**src/rtl/mat_stream_packer.sv**
```systemverilog
// mat_stream_packer
//   Collects DATA_WIDTH-bit matrix elements, one per handshake, in row-major
//   order and presents them as one flat packed matrix (element 0 at the LSBs)
//   with a mat_valid/mat_ready handshake. The matrix is held frozen until the
//   consumer takes it.
//   Optional build macro MATPACK_LAST_CHECK_EN adds in_last framing checks
//   and a sticky err output.
module mat_stream_packer #(
  parameter  int DATA_WIDTH  = 8,
  parameter  int MATRIX_SIZE = 121,
  localparam int CNT_W       = $clog2(MATRIX_SIZE + 1)
) (
  input  logic                            clk,
  input  logic                            rst_n,
  input  logic                            flush,
  input  logic [DATA_WIDTH-1:0]           in_data,
  input  logic                            in_valid,
  output logic                            in_ready,
  output logic [MATRIX_SIZE*DATA_WIDTH-1:0] mat,
  output logic                            mat_valid,
  input  logic                            mat_ready,
  output logic [CNT_W-1:0]                fill_count
`ifdef MATPACK_LAST_CHECK_EN
  ,
  input  logic                            in_last,
  output logic                            err
`endif
);

  localparam logic [CNT_W-1:0] LAST_IDX = CNT_W'(MATRIX_SIZE - 1);

  typedef enum logic {
    S_FILL = 1'b0,
    S_FULL = 1'b1
  } state_t;

  state_t                            r_state;
  state_t                            w_state_next;
  logic [CNT_W-1:0]                  r_fill_count;
  logic [CNT_W-1:0]                  w_count_next;
  logic [MATRIX_SIZE*DATA_WIDTH-1:0] r_mat;
  logic                              w_store;
  logic                              w_is_last;
  logic [MATRIX_SIZE-1:0]            w_elem_we;
  logic                              r_err;
  logic                              w_err_next;

  assign w_is_last = (r_fill_count == LAST_IDX);

  // State register
  always_ff @(posedge clk or negedge rst_n) begin
    if (!rst_n) begin
      r_state <= S_FILL;
    end else begin
      r_state <= w_state_next;
    end
  end

  // Next-state, element-store and counter decisions; flush overrides all
  always_comb begin
    w_state_next = r_state;
    w_count_next = r_fill_count;
    w_store      = 1'b0;
    w_err_next   = r_err;
    if (flush) begin
      w_state_next = S_FILL;
      w_count_next = '0;
      w_err_next   = 1'b0;
    end else begin
      case (r_state)
        S_FILL: begin
          if (in_valid) begin
`ifdef MATPACK_LAST_CHECK_EN
            if (in_last != w_is_last) begin
              // Bad framing: drop the partial matrix and the offending element
              w_err_next   = 1'b1;
              w_count_next = '0;
            end else begin
              w_store = 1'b1;
            end
`else
            w_store = 1'b1;
`endif
            if (w_store) begin
              if (w_is_last) begin
                w_state_next = S_FULL;
                w_count_next = '0;
              end else begin
                w_count_next = r_fill_count + CNT_W'(1);
              end
            end
          end
        end
        S_FULL: begin
          if (mat_ready) begin
            w_state_next = S_FILL;
          end
        end
        default: begin
          w_state_next = S_FILL;
          w_count_next = '0;
        end
      endcase
    end
  end

  // Element counter and sticky framing error
  always_ff @(posedge clk or negedge rst_n) begin
    if (!rst_n) begin
      r_fill_count <= '0;
      r_err        <= 1'b0;
    end else begin
      r_fill_count <= w_count_next;
      r_err        <= w_err_next;
    end
  end

  // Per-element write enables decoded from the fill position
  generate
    for (genvar gi = 0; gi < MATRIX_SIZE; gi++) begin : g_we
      assign w_elem_we[gi] = w_store && (r_fill_count == CNT_W'(gi));
    end
  endgenerate

  // Matrix storage; never cleared between matrices, mat_valid qualifies it
  always_ff @(posedge clk or negedge rst_n) begin
    if (!rst_n) begin
      r_mat <= '0;
    end else begin
      for (int i = 0; i < MATRIX_SIZE; i++) begin
        if (w_elem_we[i]) begin
          r_mat[i*DATA_WIDTH +: DATA_WIDTH] <= in_data;
        end
      end
    end
  end

  // Handshake outputs come straight from state, no path from in_*
  assign in_ready   = (r_state == S_FILL);
  assign mat_valid  = (r_state == S_FULL);
  assign mat        = r_mat;
  assign fill_count = r_fill_count;
`ifdef MATPACK_LAST_CHECK_EN
  assign err        = r_err;
`else
  logic w_unused;
  assign w_unused = r_err;
`endif

endmodule

```
**config.mk**
```make
export PLATFORM = asap7
export DESIGN_NAME = mat_stream_packer
export DESIGN_NICKNAME = d
export VERILOG_FILES = /design/src/rtl/mat_stream_packer.sv
export SDC_FILE = /design/constraint.sdc
export NUM_CORES = 1
export LEC_CHECK = 0
export BUFFER_PORTS_ARGS = -buffer_cell BUFx2_ASAP7_75t_R
export CAP_MARGIN = 5
export CORE_MARGIN = 1
export CORE_UTILIZATION = 57
export CORNER = BC
export CTS_CLUSTER_DIAMETER = 8
export DETAILED_ROUTE_END_ITERATION = 8
export GPL_ROUTABILITY_DRIVEN = 0
export PLACE_DENSITY = 0.83
export SYNTH_ARGS = -nofsm -noshare
export SYNTH_HDL_FRONTEND = slang
export SYNTH_SLANG_ARGS = --single-unit
```
**constraint.sdc**
```tcl
# times in ps, capacitances in fF
create_clock -name clk -period 235 [get_ports clk]
set_input_delay 11.75 -clock clk [delete_from_list [all_inputs] [get_ports clk]]
set_output_delay 11.75 -clock clk [all_outputs]
set_load 1 [all_outputs]
```
==> results of run 1 <==
## layer usage
layer | up-vias | part of all wire (%)
M7 | - | 0
M6 | 0 | 0.061
M5 | 19 | 4.2
M4 | 733 | 22
M3 | 6297 | 48
M2 | 27600 | 26
M1 | 17100 | -
## worst max-delay path, cell delays in order (launching register included)
cell and delay (ps):
DFFASRHQNx1 43, BUFx3 29, NOR2x2 23, AND4x1 24, BUFx6f 22, NAND2x1 37, AO21x2 23
## cell usage after synthesis, types with 11 or more instances
master	count
DFFASRHQNx1	976
INVx1	972
AND3x1	638
AO21x1	503
AO21x2	442
AOI21x1	313
BUFx2	177
BUFx3	76
BUFx12f	55
NAND2x1	47
BUFx6f	36
NAND2x2	34
OA21x2	28
OR3x1	27
AND2x2	25
AND2x4	21
AND4x1	19
AND5x2	11
## cell families after synthesis
group,after synthesis,synth area share [%]
xor gates and xnor gates,4,0.0969
buffers and inverters,1330,12.6
and+or+nand+nor,838,12.0
other,1,0.00661
DFF,976,55.9
AOI/OAI and AO/OA,1287,19.4
## repair_timing
| action | 4_1_cts | 5_1_grt |
|---|---|---|
| endpoints found under the hold margin | 676 | 0 |
| hold buffers | 40 | 0 |
| setup buffers | 0 | 3 |
| gates resized for setup | 1 | 18 |
| endpoints found under the setup margin | 1 | 156 |
| pin swaps | 0 | 1 |
## path summary, 6_finish.rpt
path,cells after the start,start,end
worst max-delay path,6,fill_count[2]$_DFFE_PN0P_,mat[621]$_DFFE_PN0P_
worst min-delay path,5,in_data[4],mat[668]$_DFFE_PN0P_
worst max register to register,6,fill_count[2]$_DFFE_PN0P_,mat[621]$_DFFE_PN0P_
worst min register to register,2,mat[286]$_DFFE_PN0P_,mat[286]$_DFFE_PN0P_
max in group asynchronous,7,rst_n,mat[866]$_DFFE_PN0P_
min in group asynchronous,5,rst_n,mat[653]$_DFFE_PN0P_
## layout make-up
type,instances,area [µm²],area share [%]
flip-flops and latches,976,370,46.0
inverters,978,43.0,5.34
multi-input cells,2129,210,26.1
well taps,313,9.13,1.13
repair buffers,1325,108,13.4
clock inverters,20,3.85,0.478
tie cells,976,42.7,5.30
clock buffers,70,18.8,2.34
## metrics by stage
stage	cell area [µm²]	setup TNS (ps)	hold WS [ps]	util (%)
2_1_floorplan	704	0	-5.15	-
3_3_place_gp	778	0	16.4	67.8
3_5_place_dp	778	0	16.8	67.8
4_1_cts	804	0	0.880	70.0
5_1_grt	805	-27.3	2.39	70.1
6_report	805	-8.06	4.45	70.1
## registers in the layout (all words and copies together) (netlist names)
name / cells
mat: 968
fill_count: 7
mat_valid: 1
## report_power, final
group          total (mW)  switching, mW  internal, mW
Sequential           4.20         0.0434          4.16
Clock                4.63           2.30          2.33
Combinational       0.965          0.689         0.276
Total                9.80           3.03          6.77
==> impl_metrics.json, run 1 <==
{
  "outcome": "finished, violations left",
  "violations": "setup timing",
  "cts-root-buf": "BUFx8",
  "clk_latency_ps": 82,
  "worst_setup_path_end_kind": "flop",
  "hpwl_um": 14700,
  "overflow": 0,
  "post_drt_via_cell_ratio": 7.62,
  "io_buffer_count": 989,
  "die_w_um": 36.1,
  "clock.fmax_ghz": 4.21,
  "preCtsSetupSlack_ps": 7.23,
  "worst_ep_arrival_time_ps": 302,
  "cts_tree": "done",
  "place_inst": 6654,
  "cts_buffers": 52,
  "post_drt_wl_per_cell_um": 2.91,
  "first_pass_iters": 6,
  "grt_first_pass_wirelength_um": 28400,
  "syn_area_um2": 662,
  "drc": 0,
  "track_usage_pct": 17.6,
  "ant_nets": 0,
  "wl_m3_um": 9500,
  "maxCapViolCount": 0,
  "h-tree-depth": 2,
  "ys.flop_type": "DFFASRHQNx1",
  "first_global_vias": 45100,
  "fillers": 5258,
  "final_cell_mix": "1,032 x BUFx2, 976 x DFFASRHQNx1, 976 x TIEHIx1, 971 x INVx1, 638 x AND3x1",
  "yosys_warnings": 1,
  "vdd.ir_drop.worst_mv": 8.80,
  "synth_area_leaders": "DFFASRHQNx1 56%, AND3x1 8.4%, AO21x2 6.8%",
  "slew_violations": 0,
  "crit_type": "flop to flop",
  "p_per_area_nw_per_um2": 12200,
  "cts_sinks": 976,
  "num_vias": 51700,
  "pin_count": 990,
  "finalPower_mw": 9.80,
  "power.leakage_nw": 459,
  "cp.required_ps": 300,
  "finClkSkew_ps": 8.74,
  "yosysSeqAreaShare_pct": 55.9,
  "ys_ff_latch": 976,
  "hp-class": "input port to flop",
  "synth_top_area_share_pct": 55.9,
  "grt_max_degree": 91,
  "clk_pin_slew_ps": 21,
  "finalHoldViolations": 0,
  "ys_types": 32,
  "fp.dieArea_um2": 1300,
  "core_area_um2": 1150,
  "fin_crit_sh_pct": 101,
  "insertedDiodeCount": 0,
  "r2r_slack_ps": -2,
  "area_growth_pct": 21.6,
  "ys_async_sr_fraction_pct": 100,
  "drtIter0Drc": 1595,
  "postRouteWirelength_um": 19700,
  "startpoint_type": "flop",
  "drive_above_1_share_pct": 31.0,
  "core.rowCount": 125,
  "fin_ws_ps": -2.45,
  "die_h_um": 36.1,
  "use_m2_pct": 39.3,
  "fin_nets": 6451,
  "grt.busiest_layer": "M2",
  "final_common_cell": "BUFx2",
  "grtUsagem4_pct": 8.57,
  "yosysTopAreaCell": "DFFASRHQNx1",
  "netlist_instances": 4436,
  "syn_avg_cell_area_um2": 0.149,
  "worstMarginPinSlew_ps": 189,
  "setup_viol": 6,
  "initial_core_util_pct": 57.6,
  "clock_path_buffers": 3,
  "fin_crit_ps": 237,
  "grt_util_m3_pct": 35.4,
  "relSlewSlack_pct": 41.0,
  "fin_cells": 6787,
  "wl_m2_um": 5100,
  "dr_wl_m4_um": 4300,
  "crit_path_max_fanout": 31
}
Power figures use the tool's default switching activity.
==> run 2: changes to the inputs <==
CORE_UTILIZATION = 25   (was 57)
PLACE_DENSITY = not set   (was 0.83)
clock period = 250 ps   (was 235 ps; I/O delays follow)
==> impl_metrics.json, run 2 (synthesis results as in run 1) <==
{
  "min_from": "flush",
  "drive_above_1_share_pct": 31.4,
  "h-tree-depth": 3,
  "swShare_pct": 28.2,
  "startpoint_type": "flop",
  "vdd.ir_drop.worst_mv": 6.41,
  "r2r_slack_ps": 8,
  "fp.dieArea_um2": 2860,
  "worstMarginPinSlew_ps": 283,
  "clock_path_buffers": 3,
  "rsz0062_at_grt": "false",
  "fin_nets": 6480,
  "die_h_um": 53.4,
  "clk_latency_ps": 77,
  "cts_buffers": 79,
  "worst_setup_path_end_kind": "flop",
  "final_common_cell": "BUFx2",
  "post_drt_via_cell_ratio": 7.33,
  "grt_first_pass_wirelength_um": 31800,
  "final_cell_mix": "1,029 x BUFx2, 976 x DFFASRHQNx1, 976 x TIEHIx1, 970 x INVx1, 638 x AND3x1",
  "p_sw_mw": 3.44,
  "postRouteWirelength_um": 23300,
  "core.rowCount": 190,
  "io_buffer_count": 989,
  "place_area_um2": 784,
  "p_comb_share_pct": 7.4,
  "slew_violations": 0,
  "first_global_vias": 44500,
  "cts_tree": "done",
  "finalHoldViolations": 0,
  "finClkSkew_ps": 6.61,
  "drtIter0Drc": 1425,
  "cp.required_ps": 311,
  "maxCapViolCount": 0,
  "insertedDiodeCount": 0,
  "setup_viol": 0,
  "holdPathStages": 7,
  "worst_ep_arrival_time_ps": 303,
  "clk_pin_slew_ps": 11,
  "utilization_pct": 31.7,
  "num_vias": 52000,
  "p_clk_share_pct": 60.2,
  "relSlewSlack_pct": 11.5,
  "drc": 0,
  "fin_crit_ps": 242,
  "overflow": 0,
  "cell_internal_pwr_mw": 8.77,
  "area_growth_pct": 26.2,
  "core_area_um2": 2640,
  "ant_nets": 0,
  "hp-class": "input port to flop",
  "p_per_area_nw_per_um2": 14600,
  "largest_reg_flops": 968,
  "regToRegStartpoint": "fill_count[0]$_DFFE_PN0P_",
  "outcome": "finished, final reports clean",
  "pin_count": 990,
  "clock.fmax_ghz": 4.13,
  "die_w_um": 53.4,
  "fin_crit_sh_pct": 96.8,
  "reg2regPathDepth": 7,
  "tns_ps": 0,
  "hpwl_um": 16900,
  "crit_path_max_fanout": 25,
  "crit_type": "flop to flop",
  "power.leakage_nw": 481,
  "fin_area_um2": 835,
  "seqPwrFrac_pct": 32.4,
  "worstHoldEndpoint": "mat_valid$_DFF_PN0_",
  "initial_core_util_pct": 25.1,
  "cts-root-buf": "BUFx16f",
  "cts_sinks": 976,
  "r2r-end": "mat[936]$_DFFE_PN0P_",
  "finalPower_mw": 12.2,
  "grt_max_degree": 97,
  "first_pass_iters": 5,
  "fin_hold_ws_ps": 20.0,
  "post_drt_wl_per_cell_um": 3.28,
  "track_usage_pct": 9.40
}
==> run 2: changes by cell type in the layout (fill, tap and decap cells not counted), sizes merged <==
cell / previous run / this run
INV: 990 / 1004
CKINVDC: 8 / 23
BUF: 1395 / 1420
==> run 2: how the worst max path moves through the flow <==
| stage | start | end | slack, ps | cells past startpoint |
|---|---|---|---|---|
| 2_1_floorplan | fill_count[3]$_DFFE_PN0P_ | mat[544]$_DFFE_PN0P_ | 53 | 5 |
| 3_3_place_gp | fill_count[6]$_DFFE_PN0P_ | mat[778]$_DFFE_PN0P_ | 7 | 6 |
| 3_5_place_dp | fill_count[6]$_DFFE_PN0P_ | mat[814]$_DFFE_PN0P_ | 5 | 6 |
| 4_1_cts | fill_count[6]$_DFFE_PN0P_ | fill_count[6] | 4 | 3 |
| 5_1_grt | fill_count[1]$_DFFE_PN0P_ | mat[950]$_DFFE_PN0P_ | 2 | 7 |
| 6_report | fill_count[0]$_DFFE_PN0P_ | mat[936]$_DFFE_PN0P_ | 8 | 7 |
==> run 2: timing repair <==
item	CTS	global route
setup buffers	0	6
pin swaps	0	1
gates resized for setup	1	2
endpoints found under the setup margin	1	73
endpoints found under the hold margin	1355	0
hold buffers	48	0
==> run 2: critical path, stage by stage, from the launching register on <==
cell and delay, ps:
DFFASRHQNx1 43, BUFx3 18, INVx4 8, AND5x2 21, BUFx6f 15, BUFx3 37
NAND2x1 38, AO21x2 23
==> run 2: power groups by stage <==
| stage | clock network (mW) | registers (mW) | logic (mW) |
|---|---|---|---|
| after CTS | 7.39 | 3.96 | 0.904 |
| after floorplan | 0 | 4.05 | 0.548 |
| after global placement | 0 | 4.05 | 0.873 |
| final | 7.35 | 3.96 | 0.903 |
| after global routing | 7.57 | 3.96 | 0.959 |
| after detailed placement | 0 | 4.06 | 0.874 |
==> run 2: layout make-up <==
class | instances | area [µm²]
repair buffers | 1327 | 107
flip-flops and latches | 976 | 370
clock buffers | 93 | 36.6
fillers | 11700 | 1800
multi-input cells | 2129 | 209
clock inverters | 49 | 10.8
well taps | 572 | 16.7
inverters | 978 | 43.0
tie cells | 976 | 42.7
==> run 2: per-layer routing <==
layer	track usage (%)	vias up	wire length, µm
M7	0	-	0
M6	0.00647	0	10
M5	1.68	8	669
M4	4.28	667	3570
M3	18.4	4652	10900
M2	21.8	29500	8090
M1	-	17200	-
==> run 2: per-stage QoR <==
stage | setup slack [ps] | instances
after detailed placement | 4.61 | 6904
after CTS | 3.89 | 7094
final | 8.11 | 7100
after global routing | 1.96 | 7100
after global placement | 6.99 | 6904
after floorplan | 53.0 | 5411
==> run 3: changes to the inputs <==
ABC_AREA = 1   (was not set)
==> impl_metrics.json, run 3 <==
{
  "outcome": "finished, final reports clean",
  "ys_async_sr_fraction_pct": 100,
  "ys_types": 28,
  "post_drt_wl_per_cell_um": 3.43,
  "largest_reg_flops": 968,
  "worst_ep_arrival_time_ps": 328,
  "wl_m2_um": 9430,
  "clock_path_buffers": 4,
  "cell_internal_pwr_mw": 9.49,
  "p_clk_share_pct": 63.0,
  "post_drt_via_cell_ratio": 7.24,
  "ant_nets": 0,
  "clock.fmax_ghz": 4.05,
  "area_growth_pct": 27.8,
  "crit_path_max_fanout": 40,
  "postRouteWirelength_um": 26500,
  "io_buffer_count": 989,
  "cp.required_ps": 331,
  "synthMostInstantiatedCell": "INVx1",
  "startpoint_type": "flop",
  "finalHoldViolations": 0,
  "dr_wl_m4_um": 3340,
  "worst_setup_path_end_kind": "flop",
  "core.rowCount": 201,
  "final_cell_mix": "1,063 x BUFx2, 979 x INVx1, 976 x DFFASRHQNx1, 976 x TIEHIx1, 875 x OAI21x1",
  "seqPwrFrac_pct": 26.6,
  "vdd.ir_drop.worst_mv": 10.4,
  "num_vias": 56000,
  "pin_count": 990,
  "fin_cells": 7725,
  "wl_m3_um": 13000,
  "rsz0062_at_grt": "true",
  "die_h_um": 56.5,
  "worstMarginPinSlew_ps": 206,
  "first_global_vias": 47900,
  "hpwl_um": 19900,
  "final_common_cell": "BUFx2",
  "drc": 0,
  "place_inst": 7430,
  "fin_hold_ws_ps": 11.8,
  "h-tree-depth": 3,
  "r2r_slack_ps": 3,
  "grt_max_degree": 96,
  "max_stage_delay_ps": 48,
  "utilization_pct": 32.1,
  "power.leakage_nw": 494,
  "drive_above_1_share_pct": 24.4,
  "cts-root-buf": "BUFx16f",
  "relSlewSlack_pct": 35.7,
  "initial_core_util_pct": 25.1,
  "crit_buf_inv": 3,
  "tns_ps": 0,
  "netlist_instances": 4912,
  "yosys_warnings": 1,
  "finClkSkew_ps": 11.4,
  "fin_crit_sh_pct": 98.7,
  "cp_top_family": "buffers and inverters",
  "synth_top_area_share_pct": 49.9,
  "yosysTopAreaCell": "DFFASRHQNx1",
  "synth_area_leaders": "DFFASRHQNx1 50%, OAI21x1 14%, NOR3x1 7.7%",
  "synth_common_cells": "990 x INVx1, 976 x DFFASRHQNx1, 875 x OAI21x1",
  "overflow": 0,
  "multi_input_comb_area_um2": 296,
  "setup_viol": 0,
  "syn_area_um2": 742,
  "fillers": 13200,
  "slew_violations": 0,
  "fin_nets": 7057,
  "crit_slowest_cell": "DFFASRHQNx1",
  "maxCapViolCount": 0,
  "p_sw_mw": 4.09,
  "first_pass_iters": 4,
  "p_comb_share_pct": 10.4,
  "cts_buffers": 95,
  "swShare_pct": 30.1,
  "ys.flop_type": "DFFASRHQNx1",
  "crit_type": "flop to flop",
  "clk_pin_slew_ps": 13,
  "p_per_area_nw_per_um2": 14300,
  "yosysSeqAreaShare_pct": 49.9,
  "drtIter0Drc": 1123,
  "crit_chain": "BUFx3, NAND3x2, BUFx6f, NOR3x2, BUFx10, AOI21x1, NOR2x1",
  "ff_latch_area_um2": 370,
  "syn_avg_cell_area_um2": 0.151,
  "track_usage_pct": 9.67,
  "hp-class": "input port to flop",
  "ys_ff_latch": 976,
  "die_w_um": 56.5,
  "grt_first_pass_wirelength_um": 36200,
  "cts_sinks": 976,
  "core_area_um2": 2950,
  "clk_latency_ps": 95,
  "insertedDiodeCount": 0,
  "fp.dieArea_um2": 3190,
  "cts_tree": "done",
  "fin_crit_ps": 247
}
run 3: cell types whose count changed after synthesis, moves of 27 or more:
cell	change
NOR3x1	+357
NOR2x1	+555
OR3x1	-27
OAI21x1	+874
OA21x2	-27
AO21x1	-499
AO21x2	-442
NAND2x1	+151
AND3x1	-631
BUFx2	+51
BUFx12f	-42
AOI21x1	+140
run 3: logic make-up after synthesis:
logic type             after synthesis  synth area share (%)
buffers and inverters             1395                  10.6
other                                1               0.00590
flip-flops                         976                  49.9
XOR/XNOR                             1                0.0216
AO/OA/AOI/OAI                     1333                  20.9
AND/OR/NAND/NOR                   1206                  18.5
run 3: per-stage QoR:
stage / total power, mW / cell area [µm²] / worst slack, ps
after floorplan: 4.53 / 785 / 13.4
after global placement: 5.05 / 879 / -15.5
after detailed placement: 5.06 / 879 / -15.2
after CTS: 13.6 / 944 / 0.122
after global routing: 13.9 / 948 / -0.153
final: 13.6 / 948 / 3.15
run 3: worst paths after layout:
path	depth (start not counted)	end	start
max reg2reg	7	mat[952]$_DFFE_PN0P_	mat_valid$_DFF_PN0_
min	7	mat[246]$_DFFE_PN0P_	in_data[6]
min reg2reg	1	mat[645]$_DFFE_PN0P_	mat[645]$_DFFE_PN0P_
max	7	mat[952]$_DFFE_PN0P_	mat_valid$_DFF_PN0_
max in group asynchronous	8	mat[956]$_DFFE_PN0P_	rst_n
min in group asynchronous	6	mat[949]$_DFFE_PN0P_	rst_n
run 3: routing by layer:
layer | vias to the layer above | GRT usage, % | share of wire [%]
M1 | 18400 | - | -
M2 | 32600 | 21.9 | 36
M3 | 4283 | 19.9 | 49
M4 | 666 | 3.78 | 13
M5 | 4 | 1.60 | 2.7
M6 | 0 | 0 | 0.045
M7 | - | 0 | 0
run 3: final cells by class:
type,instances,share of cell area [%]
tap,605,1.86
timing repair buffer,1442,12.6
inverter,1013,4.77
clock buffer,115,4.65
sequential,976,39.0
multi-input combinational,2540,31.2
tie,976,4.50
clock inverter,58,1.35
run 3: timing repair:
item / in CTS / in global routing
endpoints found under the setup margin: 234 / 255
hold buffers: 75 / 0
gates cloned: 0 / 1
hold endpoints to repair: 1354 / 0
pin swaps: 4 / 7
setup buffers: 17 / 29
gates resized for setup: 9 / 15
run 3: power by group through the flow:
stage	clock, mW	combinational, mW	sequential (mW)
final	8.56	1.41	3.61
after global routing	8.83	1.49	3.61
after CTS	8.61	1.42	3.61
after detailed placement	0	1.36	3.70
after global placement	0	1.35	3.70
after floorplan	0	0.842	3.69
run 3: worst register-to-register path: cells and delay by family, from the launching register on:
kind                   cells  stage delay (ps)
AOI/OAI and AO/OA          1               61
buffers and inverters      3               77
DFF                        1               48
and+or+nand+nor            3               49
